`src/rtl/rnn_pkg.sv`:
```
// Shared definitions for the weight RAM, dot-product units and the weight loader:
// default array geometry, loader state encoding and a width helper.
package rnn_pkg;

    localparam int DEF_NROW     = 16;
    localparam int DEF_NCOL     = 16;
    localparam int DEF_BITWIDTH = 18;

    typedef enum logic [1:0] {
        ST_IDLE  = 2'd0,
        ST_FILL  = 2'd1,
        ST_WRITE = 2'd2,
        ST_DONE  = 2'd3
    } load_state_t;

    // Ceiling log2, floored at 1 so a single-entry dimension still gets a legal width.
    function automatic int clog2(input int value);
        int result;
        result = 1;
        for (int i = 1; i < 31; i++) begin
            if ((32'sd1 << i) < value) begin
                result = i + 1;
            end else begin
                result = result;
            end
        end
        return result;
    endfunction

endpackage

```
`src/rtl/weight_loader_if.sv`:
```
// Weight stream (valid/ready) plus RAM column-write bus of the weight loader.
// master = loader side, slave = stream source / RAM side.
interface weight_loader_if
    import rnn_pkg::*;
#(
    parameter int NROW          = DEF_NROW,
    parameter int NCOL          = DEF_NCOL,
    parameter int BITWIDTH      = DEF_BITWIDTH,
    parameter int ADDR_BITWIDTH = clog2(NCOL)
);
    logic [BITWIDTH-1:0]      dataIn;
    logic                     dataValid;
    logic                     dataReady;
    logic [BITWIDTH*NROW-1:0] rowIn;
    logic [ADDR_BITWIDTH-1:0] addressIn;
    logic                     writeEn;

    modport master (
        input  dataIn,
        input  dataValid,
        output dataReady,
        output rowIn,
        output addressIn,
        output writeEn
    );

    modport slave (
        output dataIn,
        output dataValid,
        input  dataReady,
        input  rowIn,
        input  addressIn,
        input  writeEn
    );
endinterface

```
`src/rtl/loader_column_buf.sv`:
```
// NROW x BITWIDTH column assembly register file: one indexed word write per cycle,
// whole column presented flat with slot 0 in the LSBs.
module loader_column_buf
    import rnn_pkg::*;
#(
    parameter  int NROW         = DEF_NROW,
    parameter  int BITWIDTH     = DEF_BITWIDTH,
    localparam int IDX_BITWIDTH = clog2(NROW)
) (
    input  logic                     clk,
    input  logic                     reset,
    input  logic                     wr_en,
    input  logic [IDX_BITWIDTH-1:0]  wr_idx,
    input  logic [BITWIDTH-1:0]      wr_data,
    output logic [BITWIDTH*NROW-1:0] row_flat
);
    logic [NROW-1:0][BITWIDTH-1:0] slots_r;

    // Slot storage; a partial column is simply overwritten by the next load.
    always_ff @(posedge clk or posedge reset) begin
        if (reset) begin
            slots_r <= '0;
        end else if (wr_en) begin
            slots_r[wr_idx] <= wr_data;
        end
    end

    assign row_flat = slots_r;
endmodule

```
`src/rtl/weight_loader.sv`:
```
// Weight RAM writer: assembles NROW streamed words per column and issues NCOL column writes.
// Optional LOADER_CHECKSUM_EN adds a modulo-2^BITWIDTH sum of all words accepted since start.
module weight_loader
    import rnn_pkg::*;
#(
    parameter  int NROW          = DEF_NROW,
    parameter  int NCOL          = DEF_NCOL,
    parameter  int BITWIDTH      = DEF_BITWIDTH,
    localparam int ADDR_BITWIDTH = clog2(NCOL)
) (
    input  logic            clk,
    input  logic            reset,
    input  logic            start,
    weight_loader_if.master bus,
    output logic            busy,
    output logic            done
`ifdef LOADER_CHECKSUM_EN
    ,
    output logic [BITWIDTH-1:0] checksum
`endif
);
    localparam int WORD_BITWIDTH = clog2(NROW);
    localparam logic [WORD_BITWIDTH-1:0] LAST_WORD = WORD_BITWIDTH'(NROW - 1);
    localparam logic [ADDR_BITWIDTH-1:0] LAST_COL  = ADDR_BITWIDTH'(NCOL - 1);

    load_state_t              state_r;
    load_state_t              state_next_s;
    logic                     accept_s;
    logic [WORD_BITWIDTH-1:0] word_r;
    logic [ADDR_BITWIDTH-1:0] col_r;
    logic [ADDR_BITWIDTH-1:0] addr_r;
    logic                     ready_r;
    logic                     write_r;
    logic                     busy_r;
    logic                     done_r;

    // Next-state decode; terminal compares are against N-1 so any NROW/NCOL works.
    always_comb begin
        state_next_s = state_r;
        accept_s     = 1'b0;
        case (state_r)
            ST_IDLE: begin
                if (start) begin
                    state_next_s = ST_FILL;
                end else begin
                    state_next_s = ST_IDLE;
                end
            end
            ST_FILL: begin
                accept_s = bus.dataValid;
                if (bus.dataValid && (word_r == LAST_WORD)) begin
                    state_next_s = ST_WRITE;
                end else begin
                    state_next_s = ST_FILL;
                end
            end
            ST_WRITE: begin
                if (col_r == LAST_COL) begin
                    state_next_s = ST_DONE;
                end else begin
                    state_next_s = ST_FILL;
                end
            end
            ST_DONE: begin
                state_next_s = ST_IDLE;
            end
            default: begin
                state_next_s = ST_IDLE;
            end
        endcase
    end

    // State register with outputs decoded from the next state so they launch from flops.
    always_ff @(posedge clk or posedge reset) begin
        if (reset) begin
            state_r <= ST_IDLE;
            ready_r <= 1'b0;
            write_r <= 1'b0;
            busy_r  <= 1'b0;
            done_r  <= 1'b0;
        end else begin
            state_r <= state_next_s;
            ready_r <= (state_next_s == ST_FILL);
            write_r <= (state_next_s == ST_WRITE);
            busy_r  <= (state_next_s != ST_IDLE);
            done_r  <= (state_next_s == ST_DONE);
        end
    end

    // Word/column counters; the write address is latched as the last word is taken.
    always_ff @(posedge clk or posedge reset) begin
        if (reset) begin
            word_r <= '0;
            col_r  <= '0;
            addr_r <= '0;
        end else begin
            case (state_r)
                ST_IDLE: begin
                    if (start) begin
                        word_r <= '0;
                        col_r  <= '0;
                    end
                end
                ST_FILL: begin
                    if (bus.dataValid) begin
                        if (word_r == LAST_WORD) begin
                            addr_r <= col_r;
                        end else begin
                            word_r <= word_r + WORD_BITWIDTH'(1);
                        end
                    end
                end
                ST_WRITE: begin
                    word_r <= '0;
                    if (col_r != LAST_COL) begin
                        col_r <= col_r + ADDR_BITWIDTH'(1);
                    end
                end
                default: begin
                    word_r <= word_r;
                end
            endcase
        end
    end

    loader_column_buf #(
        .NROW     (NROW),
        .BITWIDTH (BITWIDTH)
    ) u_column_buf (
        .clk      (clk),
        .reset    (reset),
        .wr_en    (accept_s),
        .wr_idx   (word_r),
        .wr_data  (bus.dataIn),
        .row_flat (bus.rowIn)
    );

`ifdef LOADER_CHECKSUM_EN
    logic [BITWIDTH-1:0] sum_r;

    // Running sum of accepted words, restarted when a new load is accepted.
    always_ff @(posedge clk or posedge reset) begin
        if (reset) begin
            sum_r <= '0;
        end else if ((state_r == ST_IDLE) && start) begin
            sum_r <= '0;
        end else if (accept_s) begin
            sum_r <= sum_r + bus.dataIn;
        end
    end

    assign checksum = sum_r;
`endif

    assign bus.dataReady = ready_r;
    assign bus.writeEn   = write_r;
    assign bus.addressIn = addr_r;
    assign busy          = busy_r;
    assign done          = done_r;
endmodule

```
`src/flat_wrapper.sv`:
```
// flat-port wrapper written by rule: the top's interface ports become plain ports
module weight_loader_flat import rnn_pkg::*;
#(
    parameter  int NROW          = DEF_NROW,
    parameter  int NCOL          = DEF_NCOL,
    parameter  int BITWIDTH      = DEF_BITWIDTH,
    localparam int ADDR_BITWIDTH = clog2(NCOL)
)
  (clk, reset, start, busy, done, bus_dataIn, bus_dataValid, bus_dataReady, bus_rowIn, bus_addressIn, bus_writeEn);
  weight_loader_if #(.NROW(NROW), .NCOL(NCOL), .BITWIDTH(BITWIDTH)) bus_i ();
  input  logic clk;
  input  logic reset;
  input  logic start;
  output logic busy;
  output logic done;
  input wire logic [$bits(bus_i.dataIn)-1:0] bus_dataIn;
  input wire logic [$bits(bus_i.dataValid)-1:0] bus_dataValid;
  output wire logic [$bits(bus_i.dataReady)-1:0] bus_dataReady;
  output wire logic [$bits(bus_i.rowIn)-1:0] bus_rowIn;
  output wire logic [$bits(bus_i.addressIn)-1:0] bus_addressIn;
  output wire logic [$bits(bus_i.writeEn)-1:0] bus_writeEn;
  assign bus_i.dataIn = bus_dataIn;
  assign bus_i.dataValid = bus_dataValid;
  assign bus_dataReady = bus_i.dataReady;
  assign bus_rowIn = bus_i.rowIn;
  assign bus_addressIn = bus_i.addressIn;
  assign bus_writeEn = bus_i.writeEn;
  weight_loader #(.NROW(NROW), .NCOL(NCOL), .BITWIDTH(BITWIDTH)) u_core (.clk(clk), .reset(reset), .start(start), .bus(bus_i), .busy(busy), .done(done));
endmodule
```
`config.mk`:
```
export PLATFORM = asap7
export DESIGN_NAME = weight_loader_flat
export DESIGN_NICKNAME = d
export VERILOG_FILES = /design/src/rtl/rnn_pkg.sv /design/src/rtl/weight_loader_if.sv /design/src/rtl/loader_column_buf.sv /design/src/rtl/weight_loader.sv /design/src/flat_wrapper.sv
export SDC_FILE = /design/constraint.sdc
export NUM_CORES = 1
export LEC_CHECK = 0
export ABC_AREA = 1
export BUFFER_PORTS_ARGS = -buffer_cell BUFx2_ASAP7_75t_R
export CORE_ASPECT_RATIO = 0.5
export CORE_UTILIZATION = 25
export CORNER = TC
export DETAILED_ROUTE_END_ITERATION = 12
export PLACE_DENSITY = 0.5
export SYNTH_ARGS = -nofsm -noshare
export SYNTH_HDL_FRONTEND = slang
export SYNTH_HIERARCHICAL = 1
export SYNTH_MINIMUM_KEEP_SIZE = 0
export SYNTH_SLANG_ARGS = --single-unit
```
`constraint.sdc`:
```
# times in ps, capacitances in fF
create_clock -name clk -period 1153 [get_ports clk]
set_input_delay 230.6 -clock clk [delete_from_list [all_inputs] [get_ports clk]]
set_output_delay 230.6 -clock clk [all_outputs]
set_load 10 [all_outputs]
```
# After elaboration in Yosys (flattened, before gate mapping)
# Cells that the tools add are included.
[word_totals] input_bits=22 reg_bits=306 out_inout_bits=296 elab_cells=64
[op_classes] n_reduce_logical=9 n_eq_ne=13 order_cmp=2 muxes=14 add_sub_neg=2
[op_table] operator="bitwise mux 288 bit" n=1
[op_table] operator="demux 18 bit (select 4 bit)" n=1
[op_table] operator="two-way mux 18 bit" n=1
[op_table] operator="two-way mux 4 bit" n=4
[op_table] operator="case mux 4 bit (3 select lines)" n=1
[op_table] operator="adder 4 x 1 -> 4 bit, second input constant" n=2
[op_table] operator="== test 2 bit, second input constant" n=4
[op_table] operator="== test 4 bit, second input constant" n=2
[op_table] operator="case mux 2 bit (4 select lines)" n=1
[op_table] operator="case mux 4 bit (2 select lines)" n=1
[op_table] operator="inequality test 2 bit, second input constant" n=3
[op_table] operator="AND reduction 3 bit" n=2
[op_table] operator="less-than comparator 4 x 5 -> 1 bit, second input constant" n=1
[op_table] operator="== test 2 x 1 -> 1 bit, second input constant" n=2
[op_table] operator=">= comparator 4 x 1 -> 1 bit, second input constant" n=1
[op_table] operator="two-way mux 2 bit" n=2
[op_table] operator="inequality test 4 bit, second input constant" n=1
[op_table] operator="AND reduction 4 bit" n=1
[op_table] operator="nonzero test 2 bit" n=2
[op_table] operator="nonzero test 3 bit" n=1
[op_table] operator="logical AND 1 bit" n=2
[op_table] operator="logical NOT 2 bit" n=1
[op_table] operator="two-way mux 1 bit" n=2
[op_table] operator="inequality test 2 x 1 -> 1 bit, second input constant" n=1

# Logic depth before layout (Yosys ltp)
# Gate-level depths: netlist of the first run.
[logic_depth] ltp_word=5 mapped_depth=11 mapped_depth_nobuf=7

# Modules after synthesis
# The synthesis of the first run kept the hierarchy.
[modules_own_cells] module="loader_column_buf" cells_each=1620 seq_area_each_um2=109.175 instances=1 area_each_um2=242.947
[modules_own_cells] module="weight_loader" cells_each=114 seq_area_each_um2=6.823 instances=1 area_each_um2=15.076

# Worst setup path after synthesis of the first run
# OpenSTA, ideal clock, no wires.
[synth_timing] kind="input to register" from="input bus_dataValid" to="register u_core.u_column_buf.slots_r (netlist bit u_core/u_column_buf/row_flat[0])" arrival_time_ps=417.0 cell_stages=8 path_slack_ps=710.7 n_path_buf=2 t_required_ps=1127.7 setup_ps=25.3 path_cell_list="NAND2x2 > NOR2x2 > BUFx3 > INVx2 > NOR3x2 > BUFx2 > NAND3x1 > NAND2x1"
[synth_between] elab_chain_len=1
[synth_lines] item="start: declaration" line_no="flat_wrapper.sv:17" source="input wire logic [$bits(bus_i.dataValid)-1:0] bus_dataValid;"
[synth_lines] item="two-way mux 1 bit" line_no="weight_loader.sv:41" source="case (state_r)"
[synth_lines] item="via u_core.accept_s" line_no="weight_loader.sv:28" source="logic accept_s;"
[synth_lines] item="end signal: indexed assignment" line_no="loader_column_buf.sv:24" source="slots_r[wr_idx] <= wr_data;"
[synth_lines] item="end: declaration" line_no="loader_column_buf.sv:17" source="logic [NROW-1:0][BITWIDTH-1:0] slots_r;"
# The timed path passes the listed nets, and every way through them passes these cells.
# A chain may end at the register's enable or synchronous reset.

# Final worst setup path of the first run
[layout_timing] from="input bus_dataValid" to="register u_core.u_column_buf.slots_r (netlist bit u_core/u_column_buf/row_flat[130])"
# Same word-level chain as after synthesis.

==> flow_summary.yaml, run 1 <==
route:
  ant_nets: 0
  drc: 0
  wl_per_cell_um: 3.05
  m2_length_um: 2880
  wl_um: 7490
  drt_iter0_drc: 300
  m3WireLength_um: 3970
  num_vias: 17008
  firstDrtPassIters: 5
  viasPerCell: 6.92
  m4WireLength_um: 364
global_route:
  first_global_vias: 15287
  grt_max_degree: 128
  grt_pass1_wl_um: 10600
  grt_remaining_overflow: 0
  track_usage: 0.0747
worst_setup_path:
  reg2reg_depth: 7
  arrival_ps: 637
  path_class: "input port to flop"
  r2r_slack_ps: 609
  cp.required_ps: 1220
  crit_fanout: 54
  cp-start-kind: "input port"
  reg2reg_from: "u_core/word_r[2]"
  cp-end-kind: "flop"
  timing.rr.end: "u_core/u_column_buf/row_flat[191]"
  startpoint: "bus_dataValid"
power_and_ir_drop:
  pwr-share-seq: 0.244
  sw_frac_of_total: 0.572
  pwr-share-comb: 0.633
  p_per_area_nw_per_um2: 7900
  p_leak_nw: 168
  max-vdd-ir-drop_mv: 4.90
  clkPwrFrac: 0.123
  p_int_w: 0.00101
  p_total_w: 0.00236
  switchingPower_w: 0.00135
final_layout:
  drive_above_1_share: 0.177
  final_cell_count_no_fill: 2457
  multi_input_area_um2: 114
  final_nets: 2262
  area_growth_pct: 15.9
  area.sequential_um2: 116
  antenna_cells: 0
  fillers: 4764
cts:
  cts.path.max_buffers: 3
  clk_pin_slew_ps: 15
  cts_sinks: 306
  cts_tree: "done"
  hold_buffers: 0
  clk_latency_ps: 77
  cts-root-buf: "BUFx16f"
  cts-resized-gates: 0
  cts_max_level: 1
  postCtsSetupBuffers: 0
  cts_made_buffers: 19
die:
  dieWidth_um: 47.4
  die-height_um: 24.7
  ios: 318
  core_um2: 1020
  rows: 83
  fp.dieArea_um2: 1170
  start_util: 0.254
timing:
  finClkSkew_ps: 5.94
  rsz0062_at_grt: "no"
  layout_setup_ws_ps: 583
  drv_slew: 0
  setup_viol_count_final: 0
  min_period_over_period: 0.495
  hold_viol_final: 0
  hold_ws_ps: 60.2
  setup_tns_ps: 0
  worstMarginPinSlew_ps: 299
  slew_headroom: 0.0646
  max_freq_mhz: 1750
  fin_crit_ps: 570
worst_hold_path:
  hold_path.class: "flop to flop"
  min_from: "u_core/col_r[3]"
  worstHoldPathCells: 1
  min_to: "u_core/col_r[3]"
place:
  placedCellCount: 2426
  gp_congestion: 0.542
  port_buffers: 317
  place_ws_ps: 507
  dp_hpwl_um: 4650
yosys:
  yosysTopAreaCell: "DFFASRHQNx1"
  synth-seq-cells: 306
  syn_inst: 1734
  synth.area.top_cells: "DFFASRHQNx1, NAND3x1, NOR3x1"
  synth_top_area_share: 0.450
  synth.cell_area_um2: 258
  seq_area_frac_synth: 0.450
  ys_warn_count: 34
  yosys.cell_types.count: 29
  syn_avg_cell_area_um2: 0.149
run:
  drv_cap: 0
status:
  run_status: "complete, no violations"
-- per-layer routing --
layer,up-vias,track usage
M1,6034,-
M2,9942,0.165
M3,702,0.166
M4,326,0.0152
M5,4,0.0141
M6,0,0
M7,-,0
-- logic make-up after synthesis --
kind of cell           synth area share
buffers and inverters             0.108
other                          0.000339
and+or+nand+nor                   0.303
AOI/OAI and AO/OA                 0.139
DFF                               0.450
-- layout by cell type, fill, tap and decap left out, drive strengths merged --
cell / instances
BUF: 364
INV: 329
DFFASRHQN: 306
TIEHI: 306
NOR2: 166
NAND2: 165
AOI21: 153
OAI21: 149
NAND3: 148
NOR3: 146
AND2: 5
OA21: 4
AND3: 3
OR3: 3
AO21: 1
AOI22: 1
-- cells in the mapped netlist --
cell / count
INVx3: 1
NOR2x1: 164
NOR3x2: 2
BUFx4f: 1
AOI22x1: 1
OR3x1: 3
INVx5: 1
BUFx6f: 23
OA21x2: 4
AO21x1: 1
NAND2x1: 161
NOR3x1: 144
BUFx2: 121
NAND3x1: 144
OAI21x1: 149
DFFASRHQNx1: 306
AND3x1: 3
BUFx4: 2
BUFx5: 2
INVx1: 316
AND2x2: 5
TIEHIx1: 2
INVx4: 1
AOI21x1: 153
NAND3x2: 4
BUFx3: 8
NOR2x2: 2
NAND2x2: 4
INVx2: 6
-- registers in the layout, summed over array words and instances, names as in the netlist --
name and count:
u_core/bus.addressIn 4, u_core/bus.dataReady 1, u_core/bus.writeEn 1, u_core/busy 1, u_core/col_r 4, u_core/done 1
u_core/state_r 2, u_core/u_column_buf/row_flat 288, u_core/word_r 4
-- critical path: stages --
cell and delay [ps]:
BUFx2 20, NAND2x2 19, NOR2x2 35, NAND3x2 80, INVx3 65, BUFx3 98
AOI21x1 34, NOR2x1 18
-- area by class of cell --
type                    instances  area share
multi-input cells             944       0.381
inverters                     325      0.0488
clock buffers                  26      0.0298
tie cells                     306      0.0447
repair buffers                338      0.0863
flip-flops and latches        306       0.388
clock inverters                 4     0.00107
well taps                     208      0.0203
-- power groups by stage --
stage	logic, W	clock network (W)	registers, W
finish	0.00150	0.000291	0.000575
CTS	0.00152	0.000295	0.000576
floorplan	0.00126	0	0.000582
detailed placement	0.00151	0	0.000584
global route	0.00155	0.000304	0.000582
global placement	0.00151	0	0.000584
-- worst max-delay path by stage --
| stage | to | slack (ps) |
|---|---|---|
| 2_1_floorplan | u_core/u_column_buf/row_flat[0] | 125 |
| 5_1_grt | u_core/u_column_buf/row_flat[136] | 564 |
| 6_report | u_core/u_column_buf/row_flat[130] | 583 |
| 3_3_place_gp | u_core/u_column_buf/row_flat[131] | 510 |
| 3_5_place_dp | u_core/u_column_buf/row_flat[134] | 507 |
| 4_1_cts | u_core/u_column_buf/row_flat[134] | 589 |
-- per-stage QoR --
stage,util,instance area [um2]
after global placement,0.285,290
final,0.294,299
after detailed placement,0.285,290
after floorplan,-,271
after global routing,0.294,299
after CTS,0.294,299
Power figures use the tool's default switching activity.
==> run 2, diff against run 1 <==
ABC_AREA = 0   (was 1)
clock period = 530 ps   (was 1153 ps; I/O delays follow)
==> run 2 against run 1 <==
Flip-flop and latch count unchanged. Utilization up 1.0 points. Critical endpoint is now u_core/u_column_buf/row_flat[222]. Register-to-register slack worse by 490 ps. Non-clock buffer count up 6.
==> flow_summary.yaml, run 2 <==
die:
  die-height_um: 22.1
  ios: 318
  rows: 74
  start_util: 0.252
  core_um2: 803
  dieWidth_um: 42.2
  fp.dieArea_um2: 934
cts:
  cts.path.max_buffers: 3
  cts-resized-gates: 0
  postCtsSetupBuffers: 0
  cts_sinks: 306
  clk_pin_slew_ps: 19
  hold_buffers: 0
  cts_max_level: 1
  cts_made_buffers: 18
  clk_latency_ps: 91
  cts-root-buf: "BUFx8"
  cts_tree: "done"
final_layout:
  final_common_cell: "BUFx2"
  area_growth_pct: 20.8
  fin_area_um2: 244
  final_nets: 1961
  fin_util: 0.304
  drive_above_1_share: 0.353
  largest_reg_flops: 288
  final_cell_count_no_fill: 2137
  final_cell_mix: "BUFx2, INVx1, DFFASRHQNx1, TIEHIx1, OA21x2"
  antenna_cells: 0
yosys:
  yosys.cell_types.count: 28
  synth_common_cells: "INVx1, DFFASRHQNx1, OA21x2"
  synth_comb_area_leader: "compound AO/OA/AOI/OAI gates"
  yosysTopAreaCell: "DFFASRHQNx1"
  synth_adder_area_share: 0
  synth-compound-area-share: 0.156
  synth-simple-area-share: 0.150
  syn_avg_cell_area_um2: 0.149
  synth-xor-area-share: 0
  ys.flop_type: "DFFASRHQNx1"
  synth.area.top_cells: "DFFASRHQNx1, OA21x2, NAND2x1"
  synth_most_common_cell: "INVx1"
  syn_inst: 1360
  synth-seq-cells: 306
  synthArstFlopShare: 1.00
  synth_top_area_share: 0.573
  ys_warn_count: 34
  seq_area_frac_synth: 0.573
  synth.cell_area_um2: 202
worst_setup_path:
  cp.required_ps: 597
  cp-start-kind: "flop"
  cp_slowest_cell: "OR4x1"
  max_stage_delay_ps: 80
  cp_cell_sequence: "BUFx3, INVx1, AND2x2, INVx2, OR4x1, BUFx3, NAND2x1, OA21x2"
  critical_path.most_common_cell: "BUFx3"
  arrival_ps: 480
  crit_fanout: 24
  path_class: "flop to flop"
  cp-end-kind: "flop"
timing:
  hold_viol_final: 0
  max_freq_mhz: 2420
  rsz0062_at_grt: "no"
  setup_tns_ps: 0
  slew_headroom: 0.506
  setup_viol_count_final: 0
  drv_slew: 0
  min_period_over_period: 0.778
  fin_crit_ps: 412
  finClkSkew_ps: 9.43
  worstMarginPinSlew_ps: 158
worst_hold_path:
  hold_path.class: "input port to asynchronous set/reset pin"
power_and_ir_drop:
  p_per_area_nw_per_um2: 17100
  max-vdd-ir-drop_mv: 5.78
  p_leak_nw: 175
global_route:
  grt_pass1_wl_um: 7670
  grt_max_degree: 127
  grt_remaining_overflow: 0
  track_usage: 0.0666
  first_global_vias: 12686
route:
  drc: 0
  viasPerCell: 6.55
  ant_nets: 0
  wl_um: 5350
  wl_per_cell_um: 2.50
  drt_iter0_drc: 308
  num_vias: 13991
  firstDrtPassIters: 4
place:
  gp_congestion: 0.561
  placedCellCount: 2104
  dp_hpwl_um: 3700
  placed_area_um2: 237
  port_buffers: 317
status:
  run_status: "complete, no violations"
run:
  drv_cap: 0
[run 2: changes by cell type in the layout (fill, tap and decap cells not counted), moves of 135 or more]
| cell | change |
|---|---|
| AOI21x1 | -152 |
| OAI21x1 | -146 |
| NAND3x1 | -143 |
| NOR3x1 | -144 |
| OA21x2 | +293 |
| NOR2x1 | -164 |
| NAND2x1 | +135 |
[run 2: metrics by stage]
step | hold WS, ps | power (W) | setup WS (ps)
finish | 34.9 | 0.00418 | 118
global route | 33.2 | 0.00430 | 102
CTS | 43.6 | 0.00421 | 126
detailed placement | 65.5 | 0.00370 | 118
global placement | 66.4 | 0.00369 | 121
floorplan | 61.3 | 0.00327 | 33.6
[run 2: kinds of logic after synthesis]
family                 after synthesis
buffers and inverters              404
and+or+nand+nor                    340
AOI/OAI and AO/OA                  308
DFF                                306
other                                2
[run 2: cell type report]
| cell class | instances | area [um2] |
|---|---|---|
| flip-flops and latches | 306 | 116 |
| repair buffers | 344 | 26.4 |
| multi-input cells | 648 | 61.9 |
| tie cells | 306 | 13.4 |
| clock buffers | 22 | 5.99 |
| clock inverters | 10 | 1.27 |
| inverters | 315 | 14.0 |
| fillers | 3905 | 558 |
| well taps | 186 | 5.42 |
[run 2: critical path, delay by kind of cell, from the launching register on]
family	cells	cell delay [ps]
AO/OA/AOI/OAI	1	24
buffers and inverters	4	152
flip-flops	1	58
AND/OR/NAND/NOR	3	142
[run 2: power breakdown]
part           total, W  switching, W  internal, W
combinational   0.00230       0.00157     0.000731
sequential      0.00137      0.000223      0.00114
clock          0.000514      0.000264     0.000250
[run 2: per-layer routing]
metal	GRT usage	wire [um]	share of wire	vias to the layer above
M4	0.0106	203	0.038	329
M2	0.144	2010	0.38	8086
M1	-	-	-	4913
M6	0	0	0	2
M3	0.148	2830	0.53	659
M7	0	0	0	-
M5	0.0209	311	0.058	2
[run 2: worst paths after layout]
path	startpoint	to	slack, ps	depth (start not counted)
worst max-delay path	u_core/state_r[0]	u_core/u_column_buf/row_flat[222]	118	8
worst min-delay path	reset	u_core/u_column_buf/row_flat[13]	35	2
worst max register to register	u_core/state_r[0]	u_core/u_column_buf/row_flat[222]	118	8
worst min register to register	u_core/word_r[1]	u_core/word_r[1]	68	1
max in group asynchronous	reset	u_core/u_column_buf/row_flat[113]	294	4
min in group clk	start	u_core/col_r[3]	52	3
==> run 3, diff against run 2 <==
ABC_AREA = 1   (was 0)
clock period = 411 ps   (was 530 ps; I/O delays follow)
==> run 3 against run 2 <==
Combinational power is 86% higher. Clock power grew 61%. Sequential share of layout area fell by 9.2 points. Setup slack worse by 73 ps. Critical path depth shrank 3. Critical endpoint is now u_core/u_column_buf/row_flat[184].
==> flow_summary.yaml, run 3 (same netlist as run 1, synthesis figures left out) <==
route:
  m4WireLength_um: 416
  ant_nets: 0
  drc: 0
  firstDrtPassIters: 5
  drt_iter0_drc: 290
  viasPerCell: 6.91
  wl_per_cell_um: 3.04
  num_vias: 17183
  m2_length_um: 2870
  wl_um: 7550
  m3WireLength_um: 3950
worst_setup_path:
  r2r_slack_ps: 44
  reg2reg_from: "u_core/word_r[2]"
  cp-start-kind: "flop"
  endpoint: "u_core/u_column_buf/row_flat[184]"
  path_class: "flop to flop"
  startpoint: "u_core/word_r[2]"
  timing.rr.end: "u_core/u_column_buf/row_flat[184]"
  cp.required_ps: 482
  reg2reg_depth: 5
  cp-end-kind: "flop"
  arrival_ps: 438
  crit_fanout: 72
die:
  fp.dieArea_um2: 1170
  start_util: 0.254
  die-height_um: 24.7
  rows: 83
  dieWidth_um: 47.4
  ios: 318
  core_um2: 1020
global_route:
  use_m2: 0.165
  grt_remaining_overflow: 0
  first_global_vias: 15446
  grt-busiest-layer: "M3"
  m4_usage: 0.0156
  grt_pass1_wl_um: 10600
  track_usage: 0.0751
  grt_max_degree: 104
  m3_usage: 0.166
cts:
  postCtsSetupBuffers: 0
  clk_latency_ps: 77
  cts.path.max_buffers: 3
  hold_buffers: 0
  clk_pin_slew_ps: 15
  cts_max_level: 1
  cts_sinks: 306
  cts_tree: "done"
  cts-resized-gates: 0
  cts_made_buffers: 19
  cts-root-buf: "BUFx16f"
timing:
  drv_slew: 0
  setup_viol_count_final: 0
  setup_tns_ps: 0
  fin_crit_ps: 367
  rsz0062_at_grt: "no"
  hold_viol_final: 0
  worstMarginPinSlew_ps: 306
  finClkSkew_ps: 7.14
  hold_ws_ps: 22.8
  slew_headroom: 0.0427
  max_freq_mhz: 2730
  min_period_over_period: 0.893
power_and_ir_drop:
  p_per_area_nw_per_um2: 22100
  max-vdd-ir-drop_mv: 9.98
  p_leak_nw: 176
final_layout:
  area_growth_pct: 17.6
  antenna_cells: 0
  drive_above_1_share: 0.188
  final_cell_mix: "BUFx2, INVx1, DFFASRHQNx1, TIEHIx1, NOR2x1"
  final_common_cell: "BUFx2"
  largest_reg_flops: 288
  final_nets: 2288
  fin_area_um2: 303
  area.sequential_um2: 116
  multi_input_area_um2: 114
  fillers: 4626
run:
  drv_cap: 0
place:
  placed_area_um2: 294
  gp_congestion: 0.554
  port_buffers: 317
  dp_hpwl_um: 4850
worst_hold_path:
  hold_path.class: "input port to asynchronous set/reset pin"
status:
  run_status: "complete, no violations"
-- run 3: cell types whose count changed in the layout (fill, tap and decap cells not counted), sizes merged, moves of 9 or more --
| cell | before | now |
|---|---|---|
| NAND2 | 298 | 165 |
| AOI21 | 1 | 153 |
| OR4 | 11 | 0 |
| OR3 | 12 | 3 |
| OAI21 | 3 | 149 |
| NOR2 | 0 | 166 |
| BUF | 366 | 389 |
| OA21 | 297 | 4 |
| NAND3 | 1 | 148 |
| NOR3 | 0 | 146 |
-- run 3: area by class of cell --
cell class	instances	share of cell area
Clock buffer	25	0.0288
Multi-Input combinational cell	944	0.376
Timing Repair Buffer	364	0.0972
Clock inverter	7	0.00298
Inverter	325	0.0483
Tie cell	306	0.0441
Tap cell	208	0.0200
Sequential cell	306	0.382
-- run 3: critical path, cell delays in order (launching register included) --
cell         delay, ps
DFFASRHQNx1         75
INVx1               43
NOR2x1              37
BUFx6f              54
NAND3x1             68
NAND2x1             14
-- run 3: how the worst min path moves through the flow --
stage | slack (ps) | end | cells past startpoint | start
finish | 23 | u_core/u_column_buf/row_flat[7] | 2 | reset
global route | 18 | u_core/u_column_buf/row_flat[7] | 2 | reset
CTS | 25 | u_core/u_column_buf/row_flat[257] | 2 | reset
detailed placement | 58 | u_core/col_r[3] | 1 | u_core/col_r[3]
global placement | 59 | u_core/col_r[3] | 1 | u_core/col_r[3]
floorplan | 55 | u_core/col_r[3] | 1 | u_core/col_r[3]
-- run 3: per-stage QoR --
| step | std cells | total power [W] | util | setup slack, ps |
|---|---|---|---|---|
| after floorplan | 2038 | 0.00517 | - | 73.7 |
| after global placement | 2453 | 0.00594 | 0.289 | 69.5 |
| after detailed placement | 2453 | 0.00595 | 0.289 | 65.3 |
| after CTS | 2485 | 0.00678 | 0.298 | 67.4 |
| after global routing | 2485 | 0.00693 | 0.298 | 25.8 |
| final | 2485 | 0.00671 | 0.298 | 44.1 |
-- run 3: power by group --
group	switching, W	internal, W	total [W]	leakage, nW
clock	0.000345	0.000485	0.000830	14.9
combinational	0.00334	0.000924	0.00427	109
sequential	0.000131	0.00148	0.00161	52.5
-- run 3: layer usage --
layer | vias to the layer above | part of all wire
M7 | - | 0
M3 | 816 | 0.52
M4 | 333 | 0.055
M5 | 2 | 0.042
M1 | 6088 | -
M6 | 0 | 0
M2 | 9944 | 0.38
